==> config.mk <==
export PLATFORM = asap7
export DESIGN_NAME = result_scoreboard
export DESIGN_NICKNAME = d
export VERILOG_FILES = /design/src/rtl/result_scoreboard.sv
export SDC_FILE = /design/constraint.sdc
export NUM_CORES = 1
export LEC_CHECK = 0
export ABC_CLOCK_PERIOD_IN_PS = 535
export BUFFER_PORTS_ARGS = -buffer_cell BUFx2_ASAP7_75t_R
export CAP_MARGIN = 20
export CORE_ASPECT_RATIO = 0.8
export CORE_MARGIN = 1
export CORE_UTILIZATION = 35
export CORNER = TC
export DETAILED_ROUTE_END_ITERATION = 10
export PLACE_DENSITY_LB_ADDON = 0.05
export REMOVE_ABC_BUFFERS = 1
export SYNTH_ARGS = -nofsm -noshare
export SYNTH_HDL_FRONTEND = slang
export SYNTH_SLANG_ARGS = --single-unit
==> constraint.sdc <==
# times in ps, capacitances in fF
create_clock -name clk -period 535 [get_ports clk]
set_input_delay 26.75 -clock clk [delete_from_list [all_inputs] [get_ports clk]]
set_output_delay 26.75 -clock clk [all_outputs]
set_load 1 [all_outputs]
==> src/rtl/result_scoreboard.sv <==
// In-order result checker: queues expected (value, bit-count) entries and compares each actual result against the oldest one.
// Optional first-mismatch capture is built only when SCOREBOARD_FAIL_CAPTURE_EN is defined.
module result_scoreboard #(
  parameter int WORD   = 64,
  parameter int BITS_W = 8,
  parameter int DEPTH  = 8,
  parameter int CNT_W  = 16
) (
  input  logic              clk,
  input  logic              rst_n,
  input  logic              clear,
  input  logic              exp_valid,
  output logic              exp_ready,
  input  logic [WORD-1:0]   exp_data,
  input  logic [BITS_W-1:0] exp_bits,
  input  logic              act_valid,
  output logic              act_ready,
  input  logic [WORD-1:0]   act_data,
  input  logic [BITS_W-1:0] act_bits,
  output logic [CNT_W-1:0]  step_count,
  output logic [CNT_W-1:0]  pass_count,
  output logic [CNT_W-1:0]  fail_count,
  output logic              cmp_done,
  output logic              cmp_pass,
  output logic [CNT_W-1:0]  fail_step,
  output logic [WORD-1:0]   fail_exp,
  output logic [WORD-1:0]   fail_act,
  output logic              fail_seen
);
  localparam int AW = $clog2(DEPTH);

  typedef struct packed {
    logic [WORD-1:0]   data;
    logic [BITS_W-1:0] bits;
  } entry_t;

  entry_t          mem [DEPTH];
  entry_t          head;
  logic [AW:0]     wr_ptr, rd_ptr;
  logic            full, empty, push, pop, match;
  logic [CNT_W-1:0] step_inc;

  function automatic logic [CNT_W-1:0] sat_inc(input logic [CNT_W-1:0] v);
    return (&v) ? v : v + {{(CNT_W-1){1'b0}}, 1'b1};
  endfunction

  // Extra pointer bit distinguishes full from empty when the index bits match.
  assign full      = (wr_ptr[AW] != rd_ptr[AW]) && (wr_ptr[AW-1:0] == rd_ptr[AW-1:0]);
  assign empty     = (wr_ptr == rd_ptr);
  assign exp_ready = !full;
  assign act_ready = !empty;
  assign push      = exp_valid && exp_ready && !clear;
  assign pop       = act_valid && act_ready && !clear;
  assign head      = mem[rd_ptr[AW-1:0]];
  assign match     = (head.data == act_data) && (head.bits == act_bits);
  assign step_inc  = sat_inc(step_count);

  always_ff @(posedge clk) begin
    if (push) mem[wr_ptr[AW-1:0]] <= '{data: exp_data, bits: exp_bits};
  end

  always_ff @(posedge clk or negedge rst_n) begin
    if (!rst_n) begin
      wr_ptr     <= '0;
      rd_ptr     <= '0;
      step_count <= '0;
      pass_count <= '0;
      fail_count <= '0;
      cmp_done   <= 1'b0;
      cmp_pass   <= 1'b0;
    end else if (clear) begin
      wr_ptr     <= '0;
      rd_ptr     <= '0;
      step_count <= '0;
      pass_count <= '0;
      fail_count <= '0;
      cmp_done   <= 1'b0;
      cmp_pass   <= 1'b0;
    end else begin
      if (push) wr_ptr <= wr_ptr + {{AW{1'b0}}, 1'b1};
      if (pop)  rd_ptr <= rd_ptr + {{AW{1'b0}}, 1'b1};
      cmp_done <= pop;
      cmp_pass <= pop && match;
      if (pop) begin
        step_count <= step_inc;
        if (match) pass_count <= sat_inc(pass_count);
        else       fail_count <= sat_inc(fail_count);
      end
    end
  end

`ifdef SCOREBOARD_FAIL_CAPTURE_EN
  // fail_step is the 1-based number of the failing compare, i.e. the incremented step count.
  always_ff @(posedge clk or negedge rst_n) begin
    if (!rst_n) begin
      fail_step <= '0;
      fail_exp  <= '0;
      fail_act  <= '0;
      fail_seen <= 1'b0;
    end else if (clear) begin
      fail_step <= '0;
      fail_exp  <= '0;
      fail_act  <= '0;
      fail_seen <= 1'b0;
    end else if (pop && !match && !fail_seen) begin
      fail_step <= step_inc;
      fail_exp  <= head.data;
      fail_act  <= act_data;
      fail_seen <= 1'b1;
    end
  end
`else
  assign fail_step = '0;
  assign fail_exp  = '0;
  assign fail_act  = '0;
  assign fail_seen = 1'b0;
`endif
endmodule

==> results of run 1 <==
-- through the flow --
| stage | worst slack, ps | setup TNS (ps) | hold WS [ps] | total power [µW] | util |
|---|---|---|---|---|---|
| after CTS | -18.7 | -387 | 0.0676 | 4700 | 0.407 |
| final | -20.4 | -440 | 10.4 | 4690 | 0.410 |
| after floorplan | -1183 | -526339 | 5.59 | 3250 | - |
| after detailed placement | -42.2 | -1056 | 63.6 | 3530 | 0.377 |
| after global routing | -31.8 | -785 | 1.33 | 4840 | 0.410 |
| after global placement | -42.3 | -960 | 61.5 | 3520 | 0.377 |
-- final timing paths --
check                      slack, ps        endpoint      startpoint
max reg2reg                      -20   pass_count[3]       rd_ptr[0]
min                               10       wr_ptr[0]       exp_valid
min in group asynchronous         16  step_count[12]           rst_n
max in group asynchronous        460       rd_ptr[1]           rst_n
min reg2reg                       65  pass_count[15]  pass_count[15]
max                              -20   pass_count[3]       rd_ptr[0]
-- tightest hold or removal path: stages --
cell and delay, ps:
BUFx2 17, BUFx2 22, BUFx2 19, AO21x1 19, AND3x1 16
-- cells in the final DEF (no fill, tap or decap), drive strengths merged, types with 20 or more instances in the layout --
| cell | netlist | final |
|---|---|---|
| XNOR2 | 50 | 50 |
| OR3 | 58 | 58 |
| AO33 | 43 | 43 |
| DFFHQN | 576 | 576 |
| OA211 | 151 | 151 |
| AND2 | 90 | 90 |
| NOR2 | 591 | 591 |
| NAND2 | 306 | 306 |
| BUF | 383 | 808 |
| OA21 | 20 | 20 |
| XOR2 | 28 | 28 |
| AND3 | 39 | 39 |
| TIEHI | 1 | 58 |
| DFFASRHQN | 58 | 58 |
| AOI21 | 47 | 47 |
| OAI21 | 46 | 46 |
| OR2 | 34 | 34 |
| OR4 | 33 | 33 |
| INV | 200 | 212 |
| AO21 | 631 | 631 |
| AO211 | 23 | 23 |
| TIELO | 1 | 145 |
-- flip-flops by register name (all words and copies together), names as in the netlist --
signal      count
wr_ptr          4
mem           576
pass_count     16
rd_ptr          4
step_count     16
cmp_done        1
cmp_pass        1
fail_count     16
-- logic make-up (layout without fill, tap and decap cells) --
kind of cell | count (synthesis) | in the layout
AO/OA/AOI/OAI | 1002 | 1002
XOR/XNOR | 78 | 78
buffers and inverters | 583 | 1021
flip-flops | 634 | 634
other | 2 | 203
AND/OR/NAND/NOR | 1210 | 1210
-- per-layer routing --
layer  vias to the layer above  track usage  wire (µm)
M1                       12600            -          -
M2                       18200        0.242       5420
M3                        1409        0.190       5510
M4                         295       0.0146        609
M5                           0       0.0177        349
M6                           0            0          0
M7                           -            0          0
-- power breakdown --
group | internal, µW | switching, µW | total (µW) | leakage, µW
sequential | 1840 | 225 | 2060 | 0.136
clock | 584 | 526 | 1110 | 0.0240
combinational | 886 | 636 | 1520 | 0.309
total | 3310 | 1390 | 4690 | 0.469
-- layout make-up --
type	count	area [µm²]
clock inverters	13	1.30
flip-flops and latches	634	190
fillers	6373	755
inverters	200	8.97
well taps	296	8.63
clock buffers	54	14.7
tie cells	203	8.88
multi-input cells	2290	226
repair buffers	754	65.8
-- repair_timing --
action                                 4_1_cts  5_1_grt
pin swaps                                    5       18
setup buffers                                4        3
setup endpoints to repair                   32       57
resized for setup                           28       44
gates cloned                                 1        6
hold buffers                               298        1
endpoints found under the hold margin      647        1
==> flow_metrics.py, run 1 <==
metrics = {
    "synthesis": {
        "synthAdderAreaFrac": 0,
        "async_reset_ff_frac": 0.0915,
        "ys_ff_latch": 634,
        "synth.area.top_cells": "DFFHQNx1 37%, AO21x1 12%, NOR2x1 11%",
        "yosys.area.top_type": "DFFHQNx1",
        "avgSynthCellArea_um2": 0.129,
        "synth_compound_area_frac": 0.230,
        "ys_top_cells_by_count": "631 x AO21x1, 590 x NOR2x1, 576 x DFFHQNx1",
        "synth-xor-area-share": 0.0276,
        "syn_area_um2": 453,
        "yosys.cell_types.count": 40,
        "ys_warn_count": 1,
        "synth-simple-area-share": 0.240,
        "synthFlopType": "DFFHQNx1",
        "synth.most_common_cell": "AO21x1",
        "synth_comb_area_leader": "simple AND/OR/NAND/NOR gates",
        "synthCells": 3509,
        "synth_top_cell_area_share": 0.371,
        "ys_seq_area_frac": 0.419,
    },
    "critical_path": {
        "path_cells": "BUFx6f > BUFx12f > BUFx6f > NAND2x1 > AO33x2 > AO221x1 > XOR2x2 > OR4x1 > OR4x1 > BUFx3 > OR5x1 > BUFx6f > OA21x2 > AOI211x1",
        "r2r_cells": 14,
        "crit_top_cell": "BUFx6f",
        "cp_slowest_stage_delay_ps": 64,
        "cp_top_family": "simple AND/OR/NAND/NOR gates",
        "required_ps": 607,
        "crit_path_max_fanout": 16,
        "cp.depth": 14,
        "crit_buf_inv": 5,
        "end_kind": "flip-flop",
        "crit_path_top_delay_cell": "DFFASRHQNx1",
        "setup.worst_path.class": "flip-flop to flip-flop",
        "startpoint_type": "flip-flop",
        "cp.arrival_ps": 627,
    },
    "cts": {
        "cts.clk_slew.worst_paths_ps": 18,
        "cts.path.max_buffers": 3,
        "htree_levels": 2,
        "cts.sink_count": 634,
        "tritoncts": "done",
        "clockRootBuffer": "BUFx8",
        "insertion_delay_ps": 101,
        "numCtsBuffers": 38,
    },
    "place": {
        "placed_cells": 4064,
        "numPortBuffers": 200,
        "place_congestion": 0.551,
        "dp_hpwl_mm": 8.20,
        "place_area_um2": 482,
    },
    "timing": {
        "tightest_slew_ps": 199,
        "fmax_ghz": 1.80,
        "finalSetupViolations": 32,
        "relSlewSlack": 0.379,
        "period_minus_slack_ps": 555,
        "fin_skew_ps": 13.4,
        "rsz0062_at_grt": "yes",
        "slew_viol_final": 0,
        "hold_viol": 0,
        "min_period_over_period": 1.04,
        "fin_ws_ps": -20.4,
    },
    "floorplan": {
        "rows": 118,
        "die_y_um": 34.2,
        "coreArea_um2": 1280,
        "initial_utilization": 0.354,
        "die-area_um2": 1440,
        "io_pins": 346,
        "die_width_um": 42.2,
    },
    "cells_and_area": {
        "nets": 4270,
        "stdcell_count": 4444,
        "antenna_cells": 0,
        "final_cell_area_um2": 525,
        "syn_to_final_growth_pct": 15.8,
        "drive_gt1_frac": 0.310,
    },
    "power_and_ir_drop": {
        "power.density_nw_per_um2": 8950,
        "leakage_uw": 0.469,
        "ir_drop_v": 0.00300,
    },
    "drt": {
        "drtIter0Drc": 812,
        "drt-pass1-iter-count": 4,
        "wl_per_cell_um": 2.68,
        "drc_errors": 0,
        "postRouteAntennaNets": 0,
        "vias": 32600,
        "drt-total-wl_mm": 11.9,
        "vias_per_cell": 7.32,
    },
    "grt": {
        "grt_max_degree": 70,
        "grt_pass1_vias": 29800,
        "grt_use_total": 0.0955,
        "overflow": 0,
        "grt_pass1_wl_mm": 17.3,
    },
    "hold_path": {
        "holdPathStages": 5,
        "hold_class": "input pin to flip-flop",
    },
    "run": {
        "max-cap-violations": 0,
    },
    "run_status": {
        "violations": "negative setup slack",
        "outcome": "finished, violations left",
    },
}
No activity file was read; power rests on OpenSTA's default activity.
==> run 2: changes to the inputs <==
--- a/config.mk
+++ b/config.mk
@@ -14,6 +14,7 @@
 export CORNER = TC
 export DETAILED_ROUTE_END_ITERATION = 10
 export PLACE_DENSITY_LB_ADDON = 0.05
+export RECOVER_POWER = 100
 export REMOVE_ABC_BUFFERS = 1
 export SYNTH_ARGS = -nofsm -noshare
 export SYNTH_HDL_FRONTEND = slang
==> flow_metrics.py, run 2 (synthesis gave the netlist of run 1 again) <==
metrics = {
    "cts": {
        "clockRootBuffer": "BUFx8",
        "cts.path.max_buffers": 3,
        "tritoncts": "done",
        "cts.clk_slew.worst_paths_ps": 18,
        "insertion_delay_ps": 101,
        "cts.sink_count": 634,
        "htree_levels": 2,
        "numCtsBuffers": 38,
    },
    "power_and_ir_drop": {
        "combPwrFrac": 0.324,
        "leakage_uw": 0.465,
        "power.density_nw_per_um2": 8970,
        "ir_drop_v": 0.00300,
        "p_sw_uw": 1390,
        "internal_power_uw": 3310,
        "pwr-share-seq": 0.439,
        "p_clk_frac": 0.236,
        "p_sw_frac": 0.295,
    },
    "timing": {
        "rsz0062_at_grt": "yes",
        "fmax_ghz": 1.80,
        "slew_viol_final": 0,
        "min_period_over_period": 1.04,
        "relSlewSlack": 0.144,
        "finalSetupViolations": 70,
        "period_minus_slack_ps": 557,
        "fin_skew_ps": 12.8,
        "fin_hold_ws_ps": 9.78,
        "fin_ws_ps": -21.6,
        "hold_viol": 0,
        "tightest_slew_ps": 274,
    },
    "place": {
        "place_congestion": 0.551,
        "dp_hpwl_mm": 8.20,
        "place_ws_ps": -42.2,
        "numPortBuffers": 200,
    },
    "floorplan": {
        "rows": 118,
        "initial_utilization": 0.354,
        "io_pins": 346,
        "die-area_um2": 1440,
        "die_y_um": 34.2,
        "coreArea_um2": 1280,
        "die_width_um": 42.2,
    },
    "critical_path": {
        "cp.arrival_ps": 628,
        "required_ps": 607,
        "setup.worst_path.class": "flip-flop to flip-flop",
        "startpoint_type": "flip-flop",
        "crit_path_max_fanout": 16,
        "end_kind": "flip-flop",
        "rrSetupSlack_ps": -22,
    },
    "drt": {
        "wl_per_cell_um": 2.68,
        "drt-pass1-iter-count": 4,
        "vias": 32500,
        "postRouteAntennaNets": 0,
        "drc_errors": 0,
        "drtIter0Drc": 782,
        "drt-total-wl_mm": 11.9,
        "vias_per_cell": 7.31,
    },
    "grt": {
        "grt_pass1_vias": 29800,
        "grt_max_degree": 70,
        "grt_use_total": 0.0955,
        "overflow": 0,
        "grt_pass1_wl_mm": 17.3,
    },
    "cells_and_area": {
        "syn_to_final_growth_pct": 15.5,
        "final_cell_mix": "631 x AO21x1, 588 x NOR2x1, 576 x DFFHQNx1, 521 x BUFx2, 302 x NAND2x1",
        "nets": 4270,
        "drive_gt1_frac": 0.309,
        "largest_reg_flops": 576,
        "antenna_cells": 0,
        "final_common_cell": "AO21x1",
    },
    "run_status": {
        "violations": "negative setup slack",
        "outcome": "finished, violations left",
    },
    "hold_path": {
        "hold_class": "input pin to flip-flop",
    },
    "run": {
        "max-cap-violations": 0,
    },
}
-- run 2: changes by cell type in the layout (fill, tap and decap cells not counted) --
cell,previous run,this run
BUFx3,168,159
AND3x1,37,39
BUFx2,502,521
INVx2,1,0
INVx1,196,197
BUFx5,0,3
BUFx10,9,8
BUFx4f,15,16
BUFx6f,56,44
AND3x2,2,0
BUFx24,4,3
-- run 2: timing repair --
item | in CTS | in global routing
hold buffers | 298 | 1
pin swaps | 5 | 18
setup buffers | 4 | 3
hold endpoints to repair | 647 | 1
setup endpoints to repair | 32 | 57
gates resized for setup | 28 | 44
cloned | 1 | 6
-- run 2: power groups by stage --
stage	logic [µW]	clock network (µW)	registers, µW
6_report	1520	1110	2060
5_1_grt	1600	1170	2080
4_1_cts	1510	1130	2060
3_5_place_dp	1420	0	2110
3_3_place_gp	1420	0	2110
2_1_floorplan	1130	0	2120
-- run 2: final timing paths --
kind                                 from        endpoint  cells past startpoint
max                             rd_ptr[0]   pass_count[3]                     14
min                             exp_valid       wr_ptr[0]                      5
max reg2reg                     rd_ptr[0]   pass_count[3]                     14
min reg2reg                pass_count[15]  pass_count[15]                      1
max in group asynchronous           rst_n       rd_ptr[1]                      5
min in group asynchronous           rst_n  step_count[12]                      5
-- run 2: layout make-up --
cell class / instances / area, µm²
clock buffers: 54 / 14.7
repair buffers: 754 / 64.4
fillers: 6390 / 757
inverters: 200 / 8.95
well taps: 296 / 8.63
multi-input cells: 2290 / 226
clock inverters: 13 / 1.30
flip-flops and latches: 634 / 190
tie cells: 203 / 8.88
-- run 2: metal layers --
layer	track usage	routed length [µm]
M3	0.190	5510
M2	0.242	5430
M7	0	0
M6	0	0
M5	0.0177	347
M4	0.0146	602
-- run 2: critical path, cell delays in order, from the launching register on --
cell and delay, ps:
DFFASRHQNx1 64, BUFx6f 31, BUFx12f 26, BUFx6f 32, NAND2x1 12, AO33x2 42, AO221x1 45, XOR2x2 33
OR4x1 35, OR4x1 54, BUFx3 29, OR5x1 42, BUFx6f 25, OA21x2 26, AOI211x1 15
-- run 2: stage by stage --
step                area [µm²]  total power (µW)  std cells  TNS, ps   util
CTS                        522              4700       4434     -387  0.407
global route               523              4840       4444    -3420  0.409
global placement           482              3520       4064     -960  0.377
detailed placement         482              3530       4064    -1056  0.377
floorplan                  433              3250       3327  -526339      -
finish                     523              4690       4444     -667  0.409
==> run 3: changes to the inputs <==
--- a/config.mk
+++ b/config.mk
@@ -5,6 +5,7 @@
 export SDC_FILE = /design/constraint.sdc
 export NUM_CORES = 1
 export LEC_CHECK = 0
+export ABC_AREA = 1
 export ABC_CLOCK_PERIOD_IN_PS = 535
 export BUFFER_PORTS_ARGS = -buffer_cell BUFx2_ASAP7_75t_R
 export CAP_MARGIN = 20
==> flow_metrics.py, run 3 <==
metrics = {
    "run_status": {
        "outcome": "finished, violations left",
        "violations": "negative setup slack",
    },
    "power_and_ir_drop": {
        "power_uw": 5590,
        "leakage_uw": 0.586,
        "p_sw_uw": 1940,
        "p_clk_frac": 0.256,
        "power.density_nw_per_um2": 8490,
        "ir_drop_v": 0.00296,
        "internal_power_uw": 3650,
        "pwr-share-seq": 0.371,
        "p_sw_frac": 0.347,
        "combPwrFrac": 0.373,
    },
    "run": {
        "max-cap-violations": 0,
    },
    "critical_path": {
        "startpoint_type": "flip-flop",
        "crit_path_top_delay_cell": "DFFASRHQNx1",
        "cp_slowest_stage_delay_ps": 80,
        "cp_top_family": "simple AND/OR/NAND/NOR gates",
        "cp.arrival_ps": 614,
        "crit_path_max_fanout": 8,
        "path_cells": "BUFx6f > INVx8 > NOR2x2 > BUFx12f > BUFx12f > AOI21x1 > NAND3x1 > AOI21x1 > OAI22x1 > NOR2x1 > NAND2x1 > NOR2x1 > NAND3x2 > NOR3x2 > AOI21x1 > BUFx6f > NAND2x1 > NAND2x1",
        "end_kind": "flip-flop",
        "setup.worst_path.class": "flip-flop to flip-flop",
        "crit_buf_inv": 5,
        "required_ps": 601,
    },
    "cells_and_area": {
        "n_fill_cell": 8720,
        "final_cell_mix": "1021 x NOR2x1, 615 x NAND2x1, 576 x DFFHQNx1, 573 x AO21x1, 531 x BUFx2",
        "drive_gt1_frac": 0.203,
        "multi_input_area_um2": 338,
        "antenna_cells": 0,
        "syn_to_final_growth_pct": 13.1,
        "final_core_util": 0.400,
        "largest_reg_flops": 576,
        "regArea_um2": 190,
        "nets": 5593,
        "final_common_cell": "NOR2x1",
        "stdcell_count": 5809,
    },
    "drt": {
        "drtIter0Drc": 545,
        "m3WireLength_mm": 7.56,
        "vias": 41400,
        "wl_m2_mm": 7.51,
        "dr_wl_m4_um": 773,
        "postRouteAntennaNets": 0,
        "vias_per_cell": 7.13,
        "drt-total-wl_mm": 16.2,
        "drt-pass1-iter-count": 4,
        "wl_per_cell_um": 2.79,
        "drc_errors": 0,
    },
    "timing": {
        "tns_ps": -365,
        "relSlewSlack": 0.0512,
        "hold_viol": 0,
        "fin_ws_ps": -12.8,
        "fmax_ghz": 1.83,
        "min_period_over_period": 1.02,
        "finalSetupViolations": 72,
        "rsz0062_at_grt": "yes",
        "slew_viol_final": 0,
        "tightest_slew_ps": 304,
        "period_minus_slack_ps": 548,
        "fin_skew_ps": 9.22,
    },
    "cts": {
        "cts.clk_slew.worst_paths_ps": 17,
        "insertion_delay_ps": 90,
        "cts.path.max_buffers": 3,
        "cts.sink_count": 634,
        "htree_levels": 2,
        "tritoncts": "done",
        "clockRootBuffer": "BUFx16f",
        "numCtsBuffers": 39,
    },
    "synthesis": {
        "ys_seq_area_frac": 0.327,
        "avgSynthCellArea_um2": 0.119,
        "syn_area_um2": 582,
        "synthCells": 4878,
        "yosys.cell_types.count": 38,
        "ys_top_cells_by_count": "1044 x NOR2x1, 646 x NAND2x1, 576 x DFFHQNx1",
        "ys_warn_count": 1,
        "async_reset_ff_frac": 0.0915,
        "yosys.area.top_type": "DFFHQNx1",
        "synth.area.top_cells": "DFFHQNx1 29%, NOR2x1 16%, NAND2x1 9.7%",
        "synthFlopType": "DFFHQNx1",
        "ys_ff_latch": 634,
        "synth.most_common_cell": "NOR2x1",
        "synth_top_cell_area_share": 0.289,
    },
    "floorplan": {
        "io_pins": 346,
        "die_width_um": 47.6,
        "initial_utilization": 0.353,
        "coreArea_um2": 1650,
        "die-area_um2": 1830,
        "die_y_um": 38.5,
        "rows": 134,
    },
    "place": {
        "placed_cells": 5359,
        "numPortBuffers": 200,
        "dp_hpwl_mm": 11.1,
        "place_congestion": 0.558,
        "place_ws_ps": -26.0,
    },
    "grt": {
        "grt_pass1_wl_mm": 22.6,
        "grt_use_total": 0.101,
        "overflow": 0,
        "grt_pass1_vias": 36300,
        "grt_max_degree": 89,
    },
    "hold_path": {
        "hold_class": "input pin to flip-flop",
    },
}
[run 3: cell types whose count changed in the layout (fill, tap and decap cells not counted), moves of 36 or more]
| cell | previous run | this run |
|---|---|---|
| NOR2x1 | 588 | 1021 |
| NAND2x1 | 302 | 615 |
| AOI21x1 | 47 | 308 |
| OAI21x1 | 46 | 305 |
| INVx1 | 197 | 433 |
| OA211x2 | 151 | 0 |
| NAND3x1 | 6 | 136 |
| AO21x1 | 631 | 573 |
| OA21x2 | 20 | 72 |
| OR3x1 | 58 | 10 |
| AO33x2 | 43 | 0 |
| BUFx24 | 3 | 44 |
| XNOR2x2 | 50 | 14 |
[run 3: area by class of cell]
type                    instances  area share
multi-input cells            3367       0.514
well taps                     336      0.0149
clock buffers                  60      0.0315
clock inverters                10     0.00259
inverters                     442      0.0299
repair buffers                757       0.105
tie cells                     203      0.0135
flip-flops and latches        634       0.289
[run 3: cell families after synthesis]
| kind of cell | count (synthesis) | share of synthesized area |
|---|---|---|
| and+or+nand+nor | 2010 | 0.325 |
| AOI/OAI and AO/OA | 1281 | 0.228 |
| buffers and inverters | 875 | 0.0995 |
| DFF | 634 | 0.327 |
| xor gates and xnor gates | 76 | 0.0210 |
| other | 2 | 0.000150 |
[run 3: worst paths after layout]
check,slack (ps),start,cells after the start,endpoint
min,14,exp_data[28],4,mem[4][36]
min in group asynchronous,31,rst_n,4,step_count[9]
min reg2reg,56,step_count[13],1,step_count[13]
max reg2reg,-13,rd_ptr[0],18,pass_count[1]
max in group asynchronous,424,rst_n,4,rd_ptr[2]
max,-13,rd_ptr[0],18,pass_count[1]
[run 3: repair_timing]
| item | in CTS | in global routing |
|---|---|---|
| gates cloned | 0 | 15 |
| resized for setup | 11 | 140 |
| pin swaps | 4 | 103 |
| endpoints found under the hold margin | 653 | 0 |
| endpoints found under the setup margin | 30 | 311 |
| setup buffers | 2 | 79 |
| hold buffers | 285 | 0 |
[run 3: worst min-delay path, stage by stage]
cell    delay [ps]
BUFx2           16
BUFx2           19
BUFx2           27
AO21x1          25
[run 3: metal layers]
metal / track usage / vias to the layer above / share of wire
M7: 0 / - / 0
M4: 0.0156 / 323 / 0.048
M1: - / 16300 / -
M3: 0.198 / 1377 / 0.47
M2: 0.261 / 23500 / 0.46
M5: 0.0164 / 2 / 0.022
M6: 0 / 0 / 0
[run 3: per-stage QoR]
step           cell area [µm²]  hold WS (ps)
6_report                   658          13.7
3_3_place_gp               599          56.1
4_1_cts                    643         0.882
2_1_floorplan              552          5.59
3_5_place_dp               599          56.4
5_1_grt                    658          6.95
[run 3: power groups by stage]
| stage | logic (µW) | clock network [µW] | registers, µW |
|---|---|---|---|
| 2_1_floorplan | 1800 | 0 | 2150 |
| 3_3_place_gp | 1910 | 0 | 2120 |
| 3_5_place_dp | 1910 | 0 | 2110 |
| 4_1_cts | 1980 | 1450 | 2070 |
| 5_1_grt | 2190 | 1500 | 2090 |
| 6_report | 2080 | 1430 | 2070 |
